$ cat src/rtl/sysram_arb_pkg.sv
// Shared definitions for the system-RAM write arbiter: FSM encoding, default widths
// and the RAM map locations the producers write to.
package sysram_arb_pkg;

  localparam int DEF_AW = 10;
  localparam int DEF_DW = 32;

  typedef enum logic {
    ARB    = 1'b0,
    LOCKED = 1'b1
  } arb_state_t;

  localparam logic [9:0] RAM_STATUS_BASE  = 10'h200;
  localparam logic [9:0] RAM_DNA_LO       = 10'h206;
  localparam logic [9:0] RAM_DNA_HI       = 10'h207;
  localparam logic [9:0] RAM_ALARMS       = 10'h209;
  localparam logic [9:0] RAM_XADC_FIRST   = 10'h20a;
  localparam logic [9:0] RAM_XADC_LAST    = 10'h20c;
  localparam logic [9:0] RAM_COIN_STATUS  = 10'h20d;
  localparam logic [9:0] RAM_GOLDEN_NONCE = 10'h20e;

endpackage

$ cat src/rtl/sysram_wr_arbiter_rr_pick.sv
// Round-robin picker: one-hot grant of the first request found at or above ptr,
// wrapping past the top index back to zero.
module rr_pick
  import sysram_arb_pkg::*;
#(
  parameter int N  = 4,
  parameter int IW = 2
) (
  input  logic [N-1:0]  req,
  input  logic [IW-1:0] ptr,
  output logic [N-1:0]  gnt
);

  logic          found;
  logic [IW-1:0] idx;

  always_comb begin
    gnt   = '0;
    found = 1'b0;
    idx   = '0;
    for (int off = 0; off < N; off++) begin
      idx = IW'((int'(ptr) + off) % N);
      if (!found && req[idx]) begin
        gnt[idx] = 1'b1;
        found    = 1'b1;
      end
    end
  end

endmodule

$ cat src/rtl/sysram_wr_arbiter.sv
// Single-port system-RAM write arbiter: host stream (0) first with burst locking, others
// round-robin with starvation guard. Define SYSRAM_ARB_STATS_EN for the stat_word counters.
module sysram_wr_arbiter
  import sysram_arb_pkg::*;
#(
  parameter int NREQ     = 4,
  parameter int AW       = DEF_AW,
  parameter int DW       = DEF_DW,
  parameter int MAX_WAIT = 64,
  parameter int LOCK_MAX = 32
) (
  input  logic               clk_100,
  input  logic               rst_100,
  input  logic [NREQ-1:0]    req_valid,
  input  logic [NREQ-1:0]    req_lock,
  input  logic [NREQ*AW-1:0] req_addr,
  input  logic [NREQ*DW-1:0] req_data,
  output logic [NREQ-1:0]    req_ready,
`ifdef SYSRAM_ARB_STATS_EN
  input  logic               stat_clr,
  output logic [31:0]        stat_word,
`endif
  output logic               system_ram_we_100,
  output logic [AW-1:0]      system_ram_addr_100,
  output logic [DW-1:0]      data_to_systemram_100,
  output logic [2:0]         gnt_id,
  output logic               locked
);

  localparam int IW = (NREQ > 1) ? $clog2(NREQ) : 1;
  localparam int BW = $clog2(LOCK_MAX + 1);
  localparam int CW = 8;

  arb_state_t      state;
  logic [IW-1:0]   owner, rr_ptr, pen_id, xfer_id;
  logic            pen, inv_seen, xfer, forced_rel;
  logic [BW-1:0]   beat_cnt, beat_next;
  logic [CW-1:0]   wait_cnt [NREQ];
  logic [NREQ-1:0] urgent, eligible, pen_onehot, owner_onehot;
  logic [NREQ-1:0] rr_req, rr_gnt, urgent_e, arb_gnt;

  always_comb begin
    for (int i = 0; i < NREQ; i++)
      urgent[i] = req_valid[i] && (wait_cnt[i] == CW'(MAX_WAIT));
  end

  assign pen_onehot   = NREQ'(1) << pen_id;
  assign owner_onehot = NREQ'(1) << owner;

  // After a forced release the old owner sits out one arbitration if anyone else wants it.
  always_comb begin
    eligible = req_valid;
    if (pen && ((req_valid & ~pen_onehot) != '0))
      eligible = req_valid & ~pen_onehot;
  end

  assign urgent_e = eligible & urgent;
  assign rr_req   = eligible & ~NREQ'(1);

  rr_pick #(.N(NREQ), .IW(IW)) u_rr_pick (
    .req (rr_req),
    .ptr (rr_ptr),
    .gnt (rr_gnt)
  );

  always_comb begin
    if (urgent_e != '0)
      arb_gnt = urgent_e & (~urgent_e + NREQ'(1));
    else if (eligible[0])
      arb_gnt = NREQ'(1);
    else
      arb_gnt = rr_gnt;
  end

  always_comb begin
    if (rst_100)
      req_ready = '0;
    else if (state == LOCKED)
      req_ready = req_valid & owner_onehot;
    else
      req_ready = arb_gnt;
  end

  always_comb begin
    xfer_id = '0;
    for (int i = 0; i < NREQ; i++)
      if (req_ready[i]) xfer_id = IW'(i);
  end

  assign xfer       = |req_ready;
  assign beat_next  = beat_cnt + BW'(xfer);
  assign forced_rel = (state == LOCKED) && (beat_next >= BW'(LOCK_MAX));

  always_ff @(posedge clk_100) begin
    if (rst_100) begin
      state                 <= ARB;
      owner                 <= '0;
      rr_ptr                <= IW'(1);
      pen                   <= 1'b0;
      pen_id                <= '0;
      inv_seen              <= 1'b0;
      beat_cnt              <= '0;
      locked                <= 1'b0;
      system_ram_we_100     <= 1'b0;
      system_ram_addr_100   <= '0;
      data_to_systemram_100 <= '0;
      gnt_id                <= '0;
      for (int i = 0; i < NREQ; i++) wait_cnt[i] <= '0;
    end else begin
      system_ram_we_100 <= xfer;
      if (xfer) begin
        system_ram_addr_100   <= req_addr[xfer_id*AW +: AW];
        data_to_systemram_100 <= req_data[xfer_id*DW +: DW];
        gnt_id                <= 3'(xfer_id);
      end
      for (int i = 0; i < NREQ; i++) begin
        if (!req_valid[i] || req_ready[i])
          wait_cnt[i] <= '0;
        else if (wait_cnt[i] != CW'(MAX_WAIT))
          wait_cnt[i] <= wait_cnt[i] + 1'b1;
      end
      if (xfer && xfer_id != '0)
        rr_ptr <= (xfer_id == IW'(NREQ - 1)) ? IW'(1) : xfer_id + IW'(1);
      case (state)
        ARB: begin
          if (xfer) begin
            pen <= 1'b0;
            if (req_lock[xfer_id]) begin
              state    <= LOCKED;
              locked   <= 1'b1;
              owner    <= xfer_id;
              beat_cnt <= BW'(1);
              inv_seen <= 1'b0;
            end
          end
        end
        LOCKED: begin
          beat_cnt <= beat_next;
          inv_seen <= !req_valid[owner];
          // Beat limit wins over the other release reasons so the penalty is always applied.
          if (forced_rel) begin
            state  <= ARB;
            locked <= 1'b0;
            pen    <= 1'b1;
            pen_id <= owner;
          end else if (!req_lock[owner] || (inv_seen && !req_valid[owner])) begin
            state  <= ARB;
            locked <= 1'b0;
          end
        end
        default: begin
          state  <= ARB;
          locked <= 1'b0;
        end
      endcase
    end
  end

`ifdef SYSRAM_ARB_STATS_EN
  logic [15:0] stat_writes;
  logic [7:0]  stat_urgent, stat_forced;

  always_ff @(posedge clk_100) begin
    if (rst_100 || stat_clr) begin
      stat_writes <= '0;
      stat_urgent <= '0;
      stat_forced <= '0;
    end else begin
      if (xfer && stat_writes != 16'hFFFF)
        stat_writes <= stat_writes + 16'd1;
      if (xfer && state == ARB && urgent_e != '0 && stat_urgent != 8'hFF)
        stat_urgent <= stat_urgent + 8'd1;
      if (forced_rel && stat_forced != 8'hFF)
        stat_forced <= stat_forced + 8'd1;
    end
  end

  assign stat_word = {stat_writes, stat_urgent, stat_forced};
`endif

endmodule

$ cat config.mk
export PLATFORM = ihp-sg13g2
export DESIGN_NAME = sysram_wr_arbiter
export DESIGN_NICKNAME = d
export VERILOG_FILES = /design/src/rtl/sysram_arb_pkg.sv /design/src/rtl/sysram_wr_arbiter_rr_pick.sv /design/src/rtl/sysram_wr_arbiter.sv
export SDC_FILE = /design/constraint.sdc
export NUM_CORES = 1
export LEC_CHECK = 0
export CAP_MARGIN = 20
export CORE_ASPECT_RATIO = 0.5
export CORE_MARGIN = 25
export CORE_UTILIZATION = 42
export CTS_CLUSTER_SIZE = 4
export DETAILED_ROUTE_END_ITERATION = 8
export DONT_BUFFER_PORTS = 1
export HOLD_SLACK_MARGIN = 0.06
export RECOVER_POWER = 100
export SLEW_MARGIN = 40
export SYNTH_ARGS = -nofsm -noshare
export SYNTH_HDL_FRONTEND = slang
export SYNTH_SLANG_ARGS = --single-unit
$ cat constraint.sdc
create_clock -name clk_100 -period 2.6 [get_ports clk_100]
set_input_delay 0.13 -clock clk_100 [delete_from_list [all_inputs] [get_ports clk_100]]
set_output_delay 0.13 -clock clk_100 [all_outputs]
set_load 0.01 [all_outputs]
==> flow_metrics.tcl <==
set metrics [dict create \
    layout_min_cycle_time_ns 2.41 \
    avgSynthCellArea_um2 16.9 \
    fp.dieH_um 162 \
    number_of_buffers_added_by_the_clock_tree_synthesis_step 17 \
    cts.path.max_buffers 2 \
    mappedNetlistArea_um2 10600 \
    cts_root_buf "buf_8" \
    setup.worst_path.class "reg -> reg" \
    critical_path.slowest_cell "or2_2" \
    cp_max_fo 8 \
    layout-drive-gt1-share_pct 5.43 \
    critPathTopFamily "simple AND/OR/NAND/NOR gates" \
    worst-r2r-setup-slack_ns 0.19 \
    critPathBufInv 3 \
    r2r_cells 13 \
    die_width_um 274 \
    critical_path.endpoint_type "flop" \
    worst_r2r_endpoint "data_to_systemram_100[30]" \
    grt_pass1_wl_mm 38.7 \
    drtPass1Iterations 4 \
    finalClockSkew_ns 0.00680 \
    violations "fanout limit" \
    drt-total-wl_mm 26.6 \
    detailroute.via_count 5237 \
    period_share_pct 92.6 \
    launching_instance_or_port_of_the_critical_path "pen" \
    synth_area_leader_cell "dfrbpq_1" \
    placement.io_buffers 0 \
    grt_antenna_before_repair 0 \
    arrival_ns 2.57 \
    gp_congestion 0.568 \
    post-synth-top-area-fraction_pct 43.2 \
    ctsHtreeMaxLevel 4 \
    crit-reg2reg-launch "pen" \
    ys_ff_latch 93 \
    slew_headroom_pct 84.5 \
    achievable-frequency_mhz 415 \
    yosys_warnings 1 \
    timing.critical_path.to "data_to_systemram_100[30]" \
    detailed_router_s_first_iteration_violation_count 324 \
    tap_cells 0 \
    clkSlewWorstSetupHoldPaths_ns 0.03 \
    status "complete, but fails checks" \
    final_max_slew_viol_count 0 \
    total_gr_overflow 0 \
    tightest_pin_transition_ns 0.389 \
    totalPowerFinal_w 0.00434 \
    syn2layout_area_growth_pct 23.3 \
    drv_fanout 1 \
    finalSetupViolations 0 \
    critical_path_cell_count 13 \
    synth_area_leaders "dfrbpq_1, mux2_1, a221oi_1" \
    power_per_cell_area_nw_per_um2 333 \
    placeableCoreArea_um2 24500 \
    drt-wirelength-per-cell_um 32.2 \
    post_drt_via_cell_ratio 6.32 \
    n_antenna_cell 0 \
    insertion_delay_ns 0.30 \
    vdd.ir_drop.worst_uv 7440 \
    cp_cell_sequence "nand3b_1, o21ai_1, nor2_2, nor4_1, o21ai_1, or2_2, inv_8, nand2b_2, buf_4, buf_4, mux2_1, a221oi_1, a21oi_1" \
    floorplan.die_area_um2 44400 \
    p_leak_nw 803 \
    synth_cells 626 \
    num_io_pins 229 \
    max_cap_viol_count 0 \
    pin_count_of_the_biggest_net_entering_global_routing 20 \
    crit_path_start_kind "flop" \
    first_global_vias 5110 \
    remaining_drc_errors 0 \
    cts_tree "built" \
    timing.critical_path.required_ns 2.76 \
    route.antenna.remaining_nets 0 \
    ys_types 39 \
    report.final.hold_viol_count 0 \
    worst_hold_path_type "in -> reg" \
    final_net_count 1005 \
    crit_path_max_incr_delay_ns 0.25 \
    synth.yosys.seq_area_share_pct 43.2 \
    gr-usage-all-layers_pct 7.63 \
    setup_tns_ns 0 \
    initial_utilization_pct 43.1 \
    placementRows 29 \
    cts_num_sinks 93 \
    hpwl_mm 20.6 \
]
## cells by family (layout without fill, tap and decap cells)
group / Yosys count / in the layout / synth area share (%)
flip-flops: 93 / 93 / 43.2
AO/OA/AOI/OAI: 171 / 171 / 17.4
multiplexers: 49 / 49 / 8.80
other: 2 / 94 / 0.138
buffers and inverters: 79 / 189 / 8.58
AND/OR/NAND/NOR: 203 / 203 / 17.9
XOR/XNOR: 29 / 29 / 3.99
## how the worst min path moves through the flow
stage | slack, ns | from | cells past startpoint | end
4_1_cts | 0.06 | req_addr[25] | 3 | system_ram_addr_100[5]
3_5_place_dp | 0.20 | rst_100 | 1 | state
2_1_floorplan | 0.28 | inv_seen | 2 | inv_seen
3_3_place_gp | 0.20 | rst_100 | 1 | state
6_report | 0.07 | req_addr[26] | 3 | system_ram_addr_100[6]
5_1_grt | 0.07 | req_data[68] | 3 | data_to_systemram_100[4]
## per-layer routing
metal | wire length, µm | vias to the layer above | global-route usage (%)
Metal1 | - | 2629 | -
Metal5 | 0 | - | 0
Metal4 | 1230 | 0 | 0.235
Metal3 | 9960 | 211 | 10.4
Metal2 | 15500 | 2397 | 21.3
## power breakdown
| group | switching, W | total (W) | internal [W] |
|---|---|---|---|
| Sequential | 0.000133 | 0.00229 | 0.00216 |
| Clock | 0.000442 | 0.00137 | 0.000923 |
| Combinational | 0.000353 | 0.000678 | 0.000325 |
| Total | 0.000927 | 0.00434 | 0.00341 |
## registers in the layout (all words and copies together) (netlist names)
| signal | flops |
|---|---|
| system_ram_we_100 | 1 |
| state | 1 |
| wait_cnt | 32 |
| rr_ptr | 2 |
| owner | 2 |
| data_to_systemram_100 | 32 |
| pen | 1 |
| system_ram_addr_100 | 10 |
| pen_id | 2 |
| beat_cnt | 6 |
| gnt_id | 2 |
| inv_seen | 1 |
| locked | 1 |
## cells in the final DEF (no fill, tap or decap), types with 19 or more instances in the layout
cell,count
dfrbpq_1,93
tiehi,93
dlygate4sd3_1,74
buf_1,59
a21oi_1,58
o21ai_1,57
nor2_1,51
a221oi_1,48
nor2b_1,47
mux2_1,47
inv_1,26
nand3_1,19
## final cells by class
cell class	count	area, µm²
multi-input cells	452	5090
flip-flops and latches	93	4560
tie cells	94	682
fillers	1349	11500
repair buffers	145	1780
clock buffers	17	749
clock inverters	3	16.3
inverters	24	143
## synthesized netlist by cell type
cell type	number
tielo	1
nand4_1	14
nand3b_1	4
a21o_1	5
xnor2_1	15
buf_1	25
mux2_1	47
mux4_1	2
inv_8	1
and2_1	2
nor3_1	9
nand3_1	19
nor2b_1	47
a221oi_1	48
a21oi_2	1
or2_1	5
and3_1	3
nand2b_2	1
buf_8	9
buf_2	11
dfrbpq_1	93
inv_1	23
xor2_1	14
nor3_2	3
a21oi_1	58
o21ai_1	57
buf_16	4
nand2_2	1
nand2_1	16
nor4_2	4
tiehi	1
buf_4	6
nor4_1	5
nor2_2	3
nor2_1	51
a22oi_1	2
or4_1	2
or3_1	4
nand2b_1	10
## what timing repair did
item | 4_1_cts | 5_1_grt
hold buffers | 73 | 1
endpoints found under the setup margin | 0 | 35
gates resized for setup | 0 | 4
setup buffers | 0 | 5
hold endpoints to repair | 73 | 1
## stage by stage
step | area, µm² | hold WS [ns] | std cells | utilization, % | setup slack [ns]
after floorplan | 11200 | 0.282 | 718 | - | 0.764
after global placement | 11000 | 0.201 | 726 | 44.7 | 0.213
after detailed placement | 11000 | 0.201 | 726 | 44.7 | 0.124
after CTS | 12900 | 0.0604 | 819 | 52.7 | 0.111
after global routing | 13000 | 0.0706 | 828 | 53.1 | -0.00304
final | 13000 | 0.0716 | 828 | 53.1 | 0.191
## worst min-delay path, stage by stage
cell and delay, ns:
nor2b_1 0.06, a221oi_1 0.07, a21oi_1 0.07
(Power assumes the default switching activity.)
